File: config.mk
export PLATFORM = asap7
export DESIGN_NAME = serial_flit_tx_flat
export DESIGN_NICKNAME = d
export VERILOG_FILES = /design/src/rtl/serial_flit_tx_if.sv /design/src/rtl/serial_flit_tx.sv /design/src/flat_wrapper.sv
export SDC_FILE = /design/constraint.sdc
export NUM_CORES = 1
export LEC_CHECK = 0
export BUFFER_PORTS_ARGS = -buffer_cell BUFx2_ASAP7_75t_R
export CAP_MARGIN = 25
export CELL_PAD_IN_SITES_DETAIL_PLACEMENT = 2
export CELL_PAD_IN_SITES_GLOBAL_PLACEMENT = 2
export CORE_MARGIN = 2
export CORE_UTILIZATION = 30
export CORNER = TC
export CTS_BUF_LIST = BUFx4_ASAP7_75t_R BUFx8_ASAP7_75t_R
export DETAILED_ROUTE_END_ITERATION = 12
export HOLD_SLACK_MARGIN = 2.0
export PLACE_DENSITY_LB_ADDON = 0.2
export SLEW_MARGIN = 20
export SYNTH_ARGS = -nofsm -noshare
export SYNTH_HDL_FRONTEND = slang
export SYNTH_SLANG_ARGS = --single-unit
File: constraint.sdc
# times in ps, capacitances in fF
create_clock -name clk -period 526 [get_ports clk]
set_clock_uncertainty 20 [all_clocks]
set_input_delay 52.6 -clock clk [delete_from_list [all_inputs] [get_ports clk]]
set_output_delay 52.6 -clock clk [all_outputs]
set_load 0.5 [all_outputs]
File: src/rtl/serial_flit_tx_if.sv
// Parallel-side handshake and serial-line bundle for serial_flit_tx.
// The master modport is the traffic source and receiver side; the slave modport is the serialiser.
interface serial_flit_tx_if #(
    parameter int PORTS  = 1,
    parameter int FLIT_W = 16
);
    logic [PORTS-1:0]        par_valid_i;
    logic [PORTS*FLIT_W-1:0] par_flit_i;
    logic [PORTS-1:0]        par_ready_o;
    logic [PORTS-1:0]        sflit_o;
    logic [PORTS-1:0]        ready_i;
    logic [PORTS-1:0]        busy_o;
    logic [PORTS*16-1:0]     frame_cnt_o;

    modport master (
        output par_valid_i, par_flit_i, ready_i,
        input  par_ready_o, sflit_o, busy_o, frame_cnt_o
    );

    modport slave (
        input  par_valid_i, par_flit_i, ready_i,
        output par_ready_o, sflit_o, busy_o, frame_cnt_o
    );
endinterface

File: src/rtl/serial_flit_tx.sv
// Multi-port flit serialiser: per-port FIFO feeding a start-bit framed, LSB-first,
// idle-high serial line with a forced inter-frame gap, gated by the receiver's ready.
module serial_flit_tx #(
    parameter int PORTS      = 1,
    parameter int FLIT_W     = 16,
    parameter int FIFO_DEPTH = 4,
    parameter int GAP_CYCLES = 1
) (
    input  logic            clk,
    input  logic            reset,
    serial_flit_tx_if.slave bus
);
    localparam int AW = $clog2(FIFO_DEPTH);
    localparam int BW = $clog2(FLIT_W);
    localparam int GW = $clog2(GAP_CYCLES + 1);

    localparam logic [1:0] S_IDLE  = 2'd0;
    localparam logic [1:0] S_START = 2'd1;
    localparam logic [1:0] S_DATA  = 2'd2;
    localparam logic [1:0] S_GAP   = 2'd3;

    localparam logic [BW-1:0] LAST_BIT = BW'(FLIT_W - 1);
    localparam logic [GW-1:0] LAST_GAP = GW'(GAP_CYCLES - 1);
    localparam logic [AW:0]   PTR_ONE  = (AW+1)'(1);

    logic                r_en;
    logic [PORTS-1:0]    w_sflit;
    logic [PORTS-1:0]    w_busy;
    logic [PORTS-1:0]    w_ready;
    logic [PORTS*16-1:0] w_frame_cnt;

    // Holds par_ready_o low through reset and for the first edge after release.
    always_ff @(posedge clk or posedge reset) begin
        if (reset) r_en <= 1'b0;
        else       r_en <= 1'b1;
    end

    for (genvar p = 0; p < PORTS; p++) begin : g_port
        logic [FLIT_W-1:0] r_mem [FIFO_DEPTH];
        logic [AW:0]       r_wr_ptr;
        logic [AW:0]       r_rd_ptr;
        logic [1:0]        r_state;
        logic [FLIT_W-1:0] r_shift;
        logic [BW-1:0]     r_bit_cnt;
        logic [GW-1:0]     r_gap_cnt;
        logic              r_sflit;
        logic              r_busy;
        logic [15:0]       r_frame_cnt;
        logic              w_full;
        logic              w_empty;
        logic              w_push;
        logic              w_pop;

        // Pointers carry one extra wrap bit so full and empty are distinguishable.
        assign w_empty    = (r_wr_ptr == r_rd_ptr);
        assign w_full     = (r_wr_ptr[AW] != r_rd_ptr[AW]) &&
                            (r_wr_ptr[AW-1:0] == r_rd_ptr[AW-1:0]);
        assign w_ready[p] = r_en & ~w_full;
        assign w_push     = bus.par_valid_i[p] & w_ready[p];
        assign w_pop      = (r_state == S_IDLE) & ~w_empty & bus.ready_i[p];

        // NOTE: the flit storage is deliberately not reset; the pointers define which entries are valid.
        always_ff @(posedge clk) begin
            if (w_push) r_mem[r_wr_ptr[AW-1:0]] <= bus.par_flit_i[p*FLIT_W +: FLIT_W];
        end

        always_ff @(posedge clk or posedge reset) begin
            if (reset) begin
                r_wr_ptr <= '0;
                r_rd_ptr <= '0;
            end else begin
                if (w_push) r_wr_ptr <= r_wr_ptr + PTR_ONE;
                if (w_pop)  r_rd_ptr <= r_rd_ptr + PTR_ONE;
            end
        end

        // NOTE: every state register uses non-blocking assignments so all ports update from the same pre-edge values.
        always_ff @(posedge clk or posedge reset) begin
            if (reset) begin
                r_state     <= S_IDLE;
                r_shift     <= '0;
                r_bit_cnt   <= '0;
                r_gap_cnt   <= '0;
                r_sflit     <= 1'b1;
                r_busy      <= 1'b0;
                r_frame_cnt <= '0;
            end else begin
                case (r_state)
                    S_IDLE: begin
                        if (w_pop) begin
                            r_shift     <= r_mem[r_rd_ptr[AW-1:0]];
                            r_bit_cnt   <= '0;
                            r_frame_cnt <= r_frame_cnt + 16'd1;
                            r_sflit     <= 1'b0;
                            r_busy      <= 1'b1;
                            r_state     <= S_START;
                        end
                    end
                    S_START: begin
                        r_sflit <= r_shift[0];
                        r_shift <= r_shift >> 1;
                        r_state <= S_DATA;
                    end
                    S_DATA: begin
                        if (r_bit_cnt == LAST_BIT) begin
                            r_sflit   <= 1'b1;
                            r_gap_cnt <= '0;
                            r_state   <= S_GAP;
                        end else begin
                            r_sflit   <= r_shift[0];
                            r_shift   <= r_shift >> 1;
                            r_bit_cnt <= r_bit_cnt + BW'(1);
                        end
                    end
                    S_GAP: begin
                        if (r_gap_cnt == LAST_GAP) begin
                            r_busy  <= 1'b0;
                            r_state <= S_IDLE;
                        end else begin
                            r_gap_cnt <= r_gap_cnt + GW'(1);
                        end
                    end
                    default: r_state <= S_IDLE;
                endcase
            end
        end

        assign w_sflit[p]               = r_sflit;
        assign w_busy[p]                = r_busy;
        assign w_frame_cnt[p*16 +: 16]  = r_frame_cnt;
    end

    assign bus.par_ready_o = w_ready;
    assign bus.sflit_o     = w_sflit;
    assign bus.busy_o      = w_busy;
    assign bus.frame_cnt_o = w_frame_cnt;
endmodule
File: src/flat_wrapper.sv
// flat-port wrapper written by rule: the top's interface ports become plain ports
module serial_flit_tx_flat 
#(
    parameter int PORTS      = 1,
    parameter int FLIT_W     = 16,
    parameter int FIFO_DEPTH = 4,
    parameter int GAP_CYCLES = 1
)
  (clk, reset, bus_par_valid_i, bus_par_flit_i, bus_ready_i, bus_par_ready_o, bus_sflit_o, bus_busy_o, bus_frame_cnt_o);
  serial_flit_tx_if #(.PORTS(PORTS), .FLIT_W(FLIT_W)) bus_i ();
  input  logic clk;
  input  logic reset;
  input wire logic [$bits(bus_i.par_valid_i)-1:0] bus_par_valid_i;
  input wire logic [$bits(bus_i.par_flit_i)-1:0] bus_par_flit_i;
  input wire logic [$bits(bus_i.ready_i)-1:0] bus_ready_i;
  output wire logic [$bits(bus_i.par_ready_o)-1:0] bus_par_ready_o;
  output wire logic [$bits(bus_i.sflit_o)-1:0] bus_sflit_o;
  output wire logic [$bits(bus_i.busy_o)-1:0] bus_busy_o;
  output wire logic [$bits(bus_i.frame_cnt_o)-1:0] bus_frame_cnt_o;
  assign bus_i.par_valid_i = bus_par_valid_i;
  assign bus_i.par_flit_i = bus_par_flit_i;
  assign bus_i.ready_i = bus_ready_i;
  assign bus_par_ready_o = bus_i.par_ready_o;
  assign bus_sflit_o = bus_i.sflit_o;
  assign bus_busy_o = bus_i.busy_o;
  assign bus_frame_cnt_o = bus_i.frame_cnt_o;
  serial_flit_tx #(.PORTS(PORTS), .FLIT_W(FLIT_W), .FIFO_DEPTH(FIFO_DEPTH), .GAP_CYCLES(GAP_CYCLES)) u_core (.clk(clk), .reset(reset), .bus(bus_i));
endmodule
Word level (Yosys, flattened, before mapping)
Memory sizes are Yosys's and may differ from the RTL's.
Index checks and enable logic that the tools add are counted.

cells by class
  add/subtract/negate cells = 5
  eq/ne operators = 11
  mux-type cells = 21
  bitwise gates (word level) = 6
  reduce and logical (&&, ||, !) cells = 13

operators with widths
  operator                                                                 count
  16-bit case mux with 3 select lines                                      1
  16-bit two-way mux                                                       2
  16-bit by 1-bit adder with 16-bit output, second input constant          1
  3-bit AND reduction                                                      4
  1-bit two-way mux                                                        8
  4-bit two-way mux                                                        2
  2-bit case mux with 4 select lines                                       1
  4-bit case mux with 2 select lines                                       1
  3-bit by 1-bit adder with 3-bit output, second input constant            2
  2-bit two-way mux                                                        3
  2-bit AND reduction                                                      3
  2-bit nonzero test                                                       3
  4-bit by 1-bit adder with 4-bit output, second input constant            1
  1-bit bitwise AND                                                        4
  2-bit equality test, second input constant                               2
  4-bit equality test, second input constant                               1
  2-bit by 1-bit inequality test with 1-bit output, second input constant  2
  2-bit inequality test, second input constant                             2
  1-bit case mux with 2 select lines                                       2
  3-bit equality test                                                      1
  1-bit case mux with 3 select lines                                       1
  3-bit nonzero test                                                       1
  2-bit by 1-bit equality test with 1-bit output, second input constant    1
  2-bit equality test                                                      1
  other kinds (5)                                                          6

storage, ports and cells
  register bits = 48
  RAM bits = 64
  input port bits = 20
  output and inout port bits = 19
  logic and storage cells = 67
  memories = 1

memories
  memory                  words  width  rd ports  clocked after memory_dff  wr ports  RTL line              text
  u_core.g_port[0].r_mem  4      16     1         0                         1         serial_flit_tx.sv:39  logic [FLIT_W-1:0] r_mem [FIFO_DEPTH];

Depth between registers and ports, before layout
Gate-level depths: netlist of run 1.

  depth in word-level cells = 7
  gate-level depth with buffers = 7
  gate-level depth less buffers = 4

Worst setup path before layout of run 1
OpenSTA, ideal clock, no wires.

  kind = flip-flop to flip-flop
  from = reg u_core.g_port[0].r_frame_cnt[0] (netlist: u_core.bus.frame_cnt_o[0])
  to = reg u_core.g_port[0].r_frame_cnt[13] (netlist: u_core.bus.frame_cnt_o[13])
  setup time = 24.2 ps
  data arrival time = 254.4 ps
  data required time = 481.8 ps
  setup slack = 227.4 ps
  cell stages (with the launch flop) = 5
  buffers on the path = 0
  clock period less this slack = 298.6 ps
  cells stage by stage = DFFASRHQNx1 -> OR5x1 -> OR5x1 -> OR5x1 -> XNOR2x1

on the way
  longest elaborated chain between the ends = 1

ends and longest elaborated chain
  element                                   RTL line              text
  from (decl)                               serial_flit_tx.sv:48  logic [15:0] r_frame_cnt;
  from (signal assigned)                    serial_flit_tx.sv:93  r_frame_cnt <= r_frame_cnt + 16'd1;
  16-bit by 1-bit adder with 16-bit output  serial_flit_tx.sv:93

No other way between the ends.
A chain may end at the register's enable or synchronous reset.

Worst setup path after layout of run 1
  from = reg u_core.g_port[0].r_rd_ptr[0]
  to = out bus_par_ready_o

on the way
  longest elaborated chain between the ends = 4

ends and longest elaborated chain
  element                 RTL line              text
  from (decl)             serial_flit_tx.sv:41  logic [AW:0] r_rd_ptr;
  from (signal assigned)  serial_flit_tx.sv:73  if (w_pop) r_rd_ptr <= r_rd_ptr + PTR_ONE;
  2-bit equality test     serial_flit_tx.sv:57  (r_wr_ptr[AW-1:0] == r_rd_ptr[AW-1:0]);
  1-bit logical AND       serial_flit_tx.sv:56  assign w_full = (r_wr_ptr[AW] != r_rd_ptr[AW]) &&
  1-bit NOT               serial_flit_tx.sv:58  assign w_ready[p] = r_en & ~w_full;
  1-bit bitwise AND       serial_flit_tx.sv:58
  to (decl)               flat_wrapper.sv:16    output wire logic [$bits(bus_i.par_ready_o)-1:0] bus_par_ready_o;

No other way between the ends.

==> impl_metrics.yaml, run 1 <==
timing:
  slew_viol_final: 0
  rsz0062_at_grt: "no"
  finalCritPeriodShare_pct: 77.2
  fin_crit_ps: 406
  finalSetupViolations: 0
  max_slew_margin_pct: 30.6
  finalHoldViolCount: 0
  fin_setup_tns_ps: 0
  worstMarginPinSlew_ps: 222
  fmax_mhz: 2460
setup_path:
  critPathKind: "reg2out"
  path_buf_inv: 2
  worstPathCellList: "BUFx3 -> XOR2x2 -> OA31x2 -> BUFx2"
  cpMaxStageDelayCell: "OA31x2"
  cp-end-kind: "output pin"
  worstSetupStartpointType: "flip-flop"
  max_stage_delay_ps: 66
  path_max_fanout: 26
  cp.required_ps: 453
  cp_top_family: "buffers and inverters"
  critPathArrivalTime_ps: 333
clocking:
  clock-sinks: 111
  root_buffer: "BUFx4"
  htree_levels: 3
  cts_made_buffers: 9
  clkTransAtPathRegs_ps: 33
  clk_latency_ps: 69
  tritoncts: "done"
  cts_resized: 0
  clockBufferDepth: 2
routing:
  routed_via_density: 6.67
  postRouteWirelength_mm: 1.84
  num_vias: 5344
  wire_per_inst_um: 2.30
  antenna_left: 0
  drtPass1Iterations: 3
  drc: 0
  drt_iter0_markers: 157
power_and_ir_drop:
  p_int_mw: 0.801
  power_frac_clock_pct: 9.7
  ir_drop_v: 0.00298
  static-leakage-power_nw: 62.4
  combPwrFrac_pct: 51.3
  power_per_cell_area_mw_per_mm2: 14500
  p_seq_share_pct: 39.0
  p_sw_mw: 0.513
  power_mw: 1.31
  sw_frac_of_total_pct: 39.0
grt:
  grt_overflow: 0
  track_usage_pct: 5.43
  grt_pass1_wl_mm: 2.90
  grt_pass1_vias: 5413
  grt_max_degree: 67
yosys:
  avgSynthCellArea_um2: 0.138
  netlist-cell-type-count: 34
  yosys_warnings: 1
  seq_area_frac_synth_pct: 44.7
  synth_seq_cells: 111
  netlist_area_um2: 81.7
  syn_inst: 592
min_path:
  hp-class: "in2reg"
cells_and_area:
  final_layout_size_suffix_gt1_share_pct: 25.7
  final_core_utilization_pct: 34.0
  area_delta_synth_final_pct: 10.8
  n_antenna_cell: 0
  nNetsFinal: 696
  final_cell_area_um2: 90.5
  fill_cells: 1521
floorplanning:
  rows: 60
  design.core.area_um2: 266
  fp.dieH_um: 20.5
  die_x_um: 20.5
  design.die.area_um2: 420
  start_util_pct: 30.7
  ios: 39
placement:
  place.gp.congestion: 0.515
  placed_area_um2: 87.6
  portBuffers: 38
  dp_hpwl_mm: 1.20
job:
  cap_violations: 0
run_status:
  status: "finished, final reports clean"
## stage by stage
stage	hold slack, ps	setup slack, ps	std cells
5_1_grt	6.54	102	801
2_1_floorplan	39.4	227	639
4_1_cts	8.55	117	801
6_report	11.0	120	801
3_5_place_dp	43.9	145	767
3_3_place_gp	42.8	151	767
## path summary, 6_finish.rpt
| path | from | to | slack (ps) | cells past startpoint |
|---|---|---|---|---|
| max | u_core.g_port[0].r_rd_ptr[0] | bus_par_ready_o | 120 | 4 |
| min | bus_par_flit_i[8] | u_core.g_port[0].r_mem[1][8] | 11 | 4 |
| max reg2reg | u_core.g_port[0].r_rd_ptr[0] | u_core.g_port[0].r_mem[3][14] | 149 | 6 |
| min reg2reg | u_core.g_port[0].r_bit_cnt[3] | u_core.g_port[0].r_bit_cnt[3] | 43 | 1 |
| max in group asynchronous | reset | u_core.bus.sflit_o | 390 | 2 |
| min in group asynchronous | reset | u_core.bus.frame_cnt_o[11] | 12 | 2 |
## flip-flops by register name, indices dropped and copies added (netlist names), 2 cells and up
register	count
u_core.g_port.r_mem	64
u_core.bus.frame_cnt_o	16
u_core.g_port.r_shift	16
u_core.g_port.r_bit_cnt	4
u_core.g_port.r_rd_ptr	3
u_core.g_port.r_wr_ptr	3
u_core.g_port.r_state	2
## layout make-up
cell class,count,area (µm²),area share (%)
Inverter,92,4.04,4.46
Tap cell,120,3.50,3.87
Sequential cell,111,36.5,40.3
Clock inverter,6,0.437,0.483
Timing Repair Buffer,65,4.87,5.38
Tie cell,48,2.10,2.32
Clock buffer,10,1.09,1.21
Multi-Input combinational cell,349,38.0,42.0
## layout by cell type, fill, tap and decap left out, types with 3 or more instances in the layout
cell type	netlist	final
BUFx2	30	56
OA31x2	17	17
OA211x2	33	33
TIEHIx1	1	48
BUFx4	0	9
DFFASRHQNx1	47	47
OR2x2	3	3
XNOR2x2	15	15
AOI211x1	16	16
OA21x2	3	3
NOR2x1	4	4
OR5x1	6	6
INVx2	0	3
BUFx3	5	9
AND2x2	5	5
OAI21x1	5	5
OR4x1	7	7
AND3x1	73	73
NAND2x1	54	54
DFFHQNx1	64	64
XOR2x2	6	6
AO21x2	10	10
OR3x1	6	6
INVx1	92	92
AO21x1	75	75
## power groups by stage
stage          clock network, mW  logic [mW]  registers [mW]
2_1_floorplan                  0       0.619           0.508
3_3_place_gp                   0       0.673           0.521
3_5_place_dp                   0       0.678           0.525
4_1_cts                    0.132       0.684           0.513
5_1_grt                    0.138       0.716           0.520
6_report                   0.127       0.674           0.512
## timing repair
item,CTS,global route
setup buffers,0,0
hold buffers,18,0
hold endpoints to repair,65,0
## worst min-delay path: stages
cell    delay [ps]
BUFx2           15
BUFx2           20
AND3x1          15
AO21x1          17
## synthesized netlist by cell type (all sizes together)
cell type / number / area, µm²
AOI21: 2 / 0.233
OA21: 3 / 0.306
DFFASRHQN: 47 / 17.8
TIEHI: 1 / 0.0437
BUF: 39 / 3.18
OAI22: 1 / 0.146
XOR2: 7 / 1.14
DFFHQN: 64 / 18.7
NOR2: 4 / 0.350
AO31: 1 / 0.233
NAND3: 1 / 0.160
OR4: 8 / 0.831
OR3: 6 / 0.525
OR5: 6 / 0.700
AO32: 1 / 0.117
AO21: 85 / 7.58
OA31: 17 / 3.72
AO22: 1 / 0.131
OR2: 3 / 0.262
AOI211: 16 / 2.80
XNOR2: 17 / 2.76
AND3: 73 / 6.39
OAI21: 5 / 0.583
NAND2: 54 / 4.72
AND2: 5 / 0.437
OA211: 33 / 3.85
INV: 92 / 4.02
## kinds of logic (layout without fill, tap and decap cells)
family	after synthesis	count (layout)	synth area share [%]
other	1	48	0.0535
AND/OR/NAND/NOR	160	160	17.6
AO/OA/AOI/OAI	165	165	24.1
flip-flops	111	111	44.7
buffers and inverters	131	173	8.82
XOR/XNOR	24	24	4.77
## layer usage
layer | global-route usage, % | vias to the layer above | wire length (µm)
M1 | - | 2112 | -
M2 | 12.7 | 3061 | 825
M3 | 11.1 | 135 | 901
M4 | 1.36 | 36 | 81
M5 | 1.16 | 0 | 34
M6 | 0 | 0 | 0
M7 | 0 | - | 0
Power figures use the tool's default switching activity.
==> run 2, diff against run 1 <==
Settings changed: ABC_AREA set to 1.
Clock period 526 ps to 377 ps, I/O delays scaled along.
==> run 2 against run 1 <==
  * Routed wire length increased by 26%
  * Design area grew 28%
  * Worst hold slack got worse by 5.0 ps
  * Core utilization decreased by 0.81 points
  * Sequential power is 34% higher
  * Cell count grew 26%
  * Critical path depth grew 3
  * Clock power increased by 48%
  * Register-to-register slack got worse by 110 ps
  * Setup slack worse by 83 ps
  * Global-route usage grew 0.13 points
  * Critical endpoint is now u_core.g_port[0].r_mem[0][10]
  * Largest power group unchanged
  * Highest routed layer unchanged
==> impl_metrics.yaml, run 2 <==
clocking:
  root_buffer: "BUFx4"
  clockBufferDepth: 2
  clkTransAtPathRegs_ps: 36
  htree_levels: 3
  clk_latency_ps: 74
  cts_setup_buffers: 0
  clock-sinks: 111
  cts_made_buffers: 9
  tritoncts: "done"
min_path:
  whs_path_depth: 6
  hp-class: "in2reg"
  min_from: "bus_ready_i"
  hold-path-endpoint: "u_core.g_port[0].r_bit_cnt[2]"
yosys:
  syn_inst: 770
  synth_seq_cells: 111
  avgSynthCellArea_um2: 0.138
  synth_area_leaders: "DFFHQNx1 (18%), DFFASRHQNx1 (17%), OAI21x1 (11%)"
  yosys_warnings: 1
  synth.largest_area_cell: "DFFHQNx1"
  ys.flop_type: "DFFHQNx1"
  synth.most_common_cell: "INVx1"
  synth_commonest_cells: "INVx1 (121), OAI21x1 (98), NAND2x1 (79), NAND2x2 (71), NAND3x1 (70)"
  netlist-cell-type-count: 29
  seq_area_frac_synth_pct: 34.4
  synthArstFlopShare_pct: 42.3
  netlist_area_um2: 106
  yosysTopAreaCellShare_pct: 17.6
floorplanning:
  die_x_um: 22.8
  start_util_pct: 30.4
  ios: 39
  design.die.area_um2: 520
  rows: 69
  design.core.area_um2: 349
  fp.dieH_um: 22.8
cells_and_area:
  area_delta_synth_final_pct: 9.29
  fin_cells: 1013
  mostFrequentLayoutCells: "INVx1 (120), OAI21x1 (98), NAND2x1 (79)"
  mostFrequentLayoutCell: "INVx1"
  nNetsFinal: 890
  largest_reg_flops: 64
  final_layout_size_suffix_gt1_share_pct: 28.6
  n_antenna_cell: 0
routing:
  num_vias: 6489
  wire_per_inst_um: 2.29
  postRouteWirelength_mm: 2.32
  dr_wl_m4_um: 80
  dr_wl_m3_mm: 1.24
  routed_via_density: 6.41
  antenna_left: 0
  drc: 0
  drtPass1Iterations: 3
  wl_m2_um: 959
  drt_iter0_markers: 107
setup_path:
  rr_endpoint: "u_core.g_port[0].r_mem[0][10]"
  regToRegSetupSlack_ps: 37
  max_stage_delay_ps: 95
  worstSetupStartpointType: "flip-flop"
  critPathKind: "reg2reg"
  critPathMostFrequentCell: "NAND2x2"
  cp-end-kind: "flip-flop"
  cpMaxStageDelayCell: "DFFASRHQNx1"
  critPathArrivalTime_ps: 378
  path_max_fanout: 11
  cp_top_family: "flip-flops"
  reg2reg_depth: 7
  rr_startpoint: "u_core.g_port[0].r_rd_ptr[1]"
  cp.required_ps: 415
  path_buf_inv: 1
  worstPathCellList: "XOR2x1 -> NOR2x1 -> AOI21x1 -> NAND2x2 -> BUFx3 -> OAI21x1 -> NAND2x2"
timing:
  rsz0062_at_grt: "no"
  worstMarginPinSlew_ps: 154
  fin_setup_tns_ps: 0
  fin_crit_ps: 340
  finalHoldViolCount: 0
  slew_viol_final: 0
  finalSetupViolations: 0
  fin_ws_ps: 37.0
  max_slew_margin_pct: 52.0
  fmax_mhz: 2940
  finalCritPeriodShare_pct: 90.2
run_status:
  status: "finished, final reports clean"
placement:
  portBuffers: 38
  dp_slack_ps: 40.4
  place.gp.congestion: 0.532
  dp_hpwl_mm: 1.59
  placed_cells: 958
grt:
  grt_pass1_vias: 6673
  track_usage_pct: 5.56
  grt_max_degree: 41
  grt_pass1_wl_mm: 3.67
  grt_overflow: 0
power_and_ir_drop:
  power_per_cell_area_mw_per_mm2: 19500
  static-leakage-power_nw: 79.8
  ir_drop_v: 0.00410
job:
  cap_violations: 0
==> run 2: changes by cell type in the layout (fill, tap and decap cells not counted), sizes merged, moves of 38 or more <==
cell   previous run  this run
AND3             73         3
AO21             85         3
BUF              75       113
NAND2            54       150
NAND3             1        70
NOR2              4        44
OAI21             5        98
==> run 2: metal layers <==
layer  up-vias  part of all wire (%)  track usage, %
M7           -                     0               0
M6           0                     0               0
M5           0                   1.7            1.30
M4          33                   3.5            1.16
M3         128                    53            12.2
M2        3782                    41            12.0
M1        2546                     -               -
==> run 2: metrics by stage <==
stage          hold WS [ps]  power (mW)  util, %  cell area, µm²
2_1_floorplan          40.5        1.95        -             108
3_3_place_gp           41.8        2.08     31.9             111
3_5_place_dp           42.6        2.10     31.9             111
4_1_cts                4.01        2.29     33.2             116
5_1_grt                2.73        2.37     33.2             116
6_report               6.08        2.26     33.2             116
==> run 2: timing repair <==
| action | CTS | global route |
|---|---|---|
| endpoints found under the hold margin | 87 | 0 |
| gates resized for setup | 0 | 0 |
| hold buffers | 39 | 0 |
==> run 2: kinds of logic after synthesis <==
| group | share of synthesized area (%) |
|---|---|
| AO/OA/AOI/OAI | 19.2 |
| XOR/XNOR | 3.08 |
| buffers and inverters | 11.1 |
| flip-flops | 34.4 |
| other | 0.0412 |
| AND/OR/NAND/NOR | 32.3 |
==> run 2: tightest hold or removal path: cells and delay by family <==
family / cells / cell delay (ps)
compound gates: 2 / 34
buf+inv: 2 / 25
simple gates: 2 / 20
==> run 2: where the power goes <==
part	internal, mW	switching [mW]	leakage, nW
sequential	0.595	0.0903	22.5
combinational	0.497	0.891	55.3
clock	0.0637	0.124	1.94
==> run 2: worst max-delay path by stage <==
stage	endpoint	slack, ps	startpoint	cells past startpoint
finish	u_core.g_port[0].r_mem[0][10]	37	u_core.g_port[0].r_rd_ptr[1]	7
global route	u_core.g_port[0].r_mem[0][10]	23	u_core.g_port[0].r_rd_ptr[1]	7
CTS	bus_par_ready_o	37	u_core.g_port[0].r_rd_ptr[1]	4
detailed placement	u_core.bus.frame_cnt_o[5]	40	u_core.g_port[0].r_rd_ptr[1]	7
global placement	u_core.g_port[0].r_mem[0][10]	45	u_core.g_port[0].r_rd_ptr[1]	7
floorplan	u_core.g_port[0].r_shift[15]	76	u_core.g_port[0].r_bit_cnt[0]	8
==> run 2: final cells by class <==
type,count,area [µm²]
fillers,1914,233
multi-input cells,474,57.8
flip-flops and latches,111,36.5
repair buffers,102,8.38
inverters,124,5.48
well taps,138,4.02
tie cells,48,2.10
clock buffers,11,1.20
clock inverters,5,0.437
==> run 3, diff against run 2 <==
Settings changed: PLACE_DENSITY_LB_ADDON 0.2 to 0.12.
==> run 3 against run 2 <==
  * Setup slack worse by 4.3 ps
  * Cell count rose by 0.39%
  * Non-clock buffer count is 4 higher
  * Sequential power hardly changed
  * Largest power group unchanged
  * Critical path depth rose by 2
  * Core utilization rose by 0.16 points
  * Sequential share of layout area down 0.15 points
  * Via count fell by 0.22%
  * Critical path type unchanged
  * First-iteration DRC count is 20% lower
  * Count of clock-buffer cells in the layout decreased by 2
==> impl_metrics.yaml, run 3 (synthesized netlist as in run 2, its figures left out) <==
timing:
  fin_crit_ps: 344
  rsz0062_at_grt: "no"
  hold_ws_ps: 4.66
  slew_viol_final: 0
  fin_setup_tns_ps: 0
  finalSetupViolations: 0
  worstMarginPinSlew_ps: 154
  finalCritPeriodShare_pct: 91.3
  finalHoldViolCount: 0
  fmax_mhz: 2900
  max_slew_margin_pct: 51.9
placement:
  dp_hpwl_mm: 1.71
  place.gp.congestion: 0.537
  portBuffers: 38
setup_path:
  endpoint: "u_core.g_port[0].r_mem[0][4]"
  worstSetupStartpointType: "flip-flop"
  reg2reg_depth: 9
  max_stage_delay_ps: 74
  critPathKind: "reg2reg"
  path_max_fanout: 12
  cp-end-kind: "flip-flop"
  worstPathCellList: "BUFx3 -> XNOR2x1 -> NAND2x1 -> OAI21x1 -> NOR2x2 -> BUFx3 -> NAND3x1 -> NAND2x1 -> BUFx2"
  regToRegSetupSlack_ps: 33
  cp.required_ps: 418
  cp-startpoint: "u_core.g_port[0].r_wr_ptr[1]"
  rr_startpoint: "u_core.g_port[0].r_wr_ptr[1]"
  critPathArrivalTime_ps: 385
  rr_endpoint: "u_core.g_port[0].r_mem[0][4]"
  cpMaxStageDelayCell: "DFFASRHQNx1"
grt:
  grt_max_degree: 33
  track_usage_pct: 5.66
  grt_pass1_wl_mm: 3.72
  grt_pass1_vias: 6624
  grt_overflow: 0
routing:
  drt_iter0_markers: 86
  drtPass1Iterations: 2
  routed_via_density: 6.37
  num_vias: 6475
  wire_per_inst_um: 2.32
  postRouteWirelength_mm: 2.36
  drc: 0
  antenna_left: 0
cells_and_area:
  mostFrequentLayoutCell: "INVx1"
  mostFrequentLayoutCells: "INVx1 (120), OAI21x1 (98), NAND2x1 (79)"
  final_layout_size_suffix_gt1_share_pct: 28.9
  final_core_utilization_pct: 33.4
  largest_reg_flops: 64
  nNetsFinal: 894
  n_antenna_cell: 0
  area_delta_synth_final_pct: 9.83
floorplanning:
  fp.dieH_um: 22.8
  die_x_um: 22.8
  design.die.area_um2: 520
  design.core.area_um2: 349
  ios: 39
  rows: 69
  start_util_pct: 30.4
clocking:
  clockBufferDepth: 2
  cts_hold_buf: 36
  cts_made_buffers: 9
  cts_setup_buffers: 0
  root_buffer: "BUFx4"
  htree_levels: 3
  clk_latency_ps: 72
  clock-sinks: 111
  tritoncts: "done"
  cts_resized: 0
  clkTransAtPathRegs_ps: 33
power_and_ir_drop:
  power_per_cell_area_mw_per_mm2: 19400
  static-leakage-power_nw: 79.8
  power_mw: 2.27
  ir_drop_v: 0.00408
min_path:
  hp-class: "in2async"
run_status:
  status: "finished, final reports clean"
job:
  cap_violations: 0
[run 3: cell count changes in the layout (fill, tap and decap cells not counted)]
cell	change
BUFx8	-1
BUFx4	-1
INVx2	-1
BUFx6f	-1
BUFx3	+6
INVx4	-1
BUFx10	-1
INVx3	+2
CKINVDCx5p33	+1
CKINVDCx6p67	+1
[run 3: worst min path at each step]
stage          slack, ps                    startpoint                             to
2_1_floorplan         41     u_core.bus.frame_cnt_o[1]      u_core.bus.frame_cnt_o[1]
3_3_place_gp          42  u_core.g_port[0].r_mem[0][8]   u_core.g_port[0].r_mem[0][8]
3_5_place_dp          43  u_core.g_port[0].r_mem[0][6]   u_core.g_port[0].r_mem[0][6]
4_1_cts                2             bus_par_flit_i[8]   u_core.g_port[0].r_mem[0][8]
5_1_grt                2             bus_par_flit_i[9]   u_core.g_port[0].r_mem[1][9]
6_report               5                         reset  u_core.g_port[0].r_bit_cnt[1]
[run 3: stage by stage]
| stage | area, µm² | std cells | setup WS, ps |
|---|---|---|---|
| after CTS | 116 | 1014 | 32.0 |
| after global routing | 117 | 1017 | 20.7 |
| after floorplan | 108 | 817 | 76.0 |
| final | 117 | 1017 | 32.7 |
| after detailed placement | 112 | 962 | 40.4 |
| after global placement | 112 | 962 | 44.5 |
[run 3: worst max-delay path: cells and delay by family (launching register included)]
family	cells	cell delay, ps
buffers and inverters	3	104
and+or+nand+nor	4	84
xor gates and xnor gates	1	25
AOI/OAI and AO/OA	1	18
DFF	1	74
[run 3: per-layer routing]
metal / track usage, % / up-vias / wire length (µm)
M4: 1.52 / 32 / 90
M1: - / 2555 / -
M6: 0 / 0 / 0
M5: 0.876 / 0 / 28
M7: 0 / - / 0
M3: 12.6 / 134 / 1270
M2: 12.2 / 3754 / 965
[run 3: area by class of cell]
class / instances / area [µm²]
multi-input combinational: 474 / 57.8
sequential: 111 / 36.5
tie: 48 / 2.10
tap: 138 / 4.02
timing repair buffer: 106 / 8.56
clock inverter: 7 / 1.11
clock buffer: 9 / 0.919
fill: 1913 / 233
inverter: 124 / 5.48
[run 3: report_power, final]
part / total, mW / switching, mW / internal [mW]
logic: 1.39 / 0.893 / 0.500
clock network: 0.188 / 0.133 / 0.0551
registers: 0.685 / 0.0905 / 0.595
total: 2.27 / 1.12 / 1.15
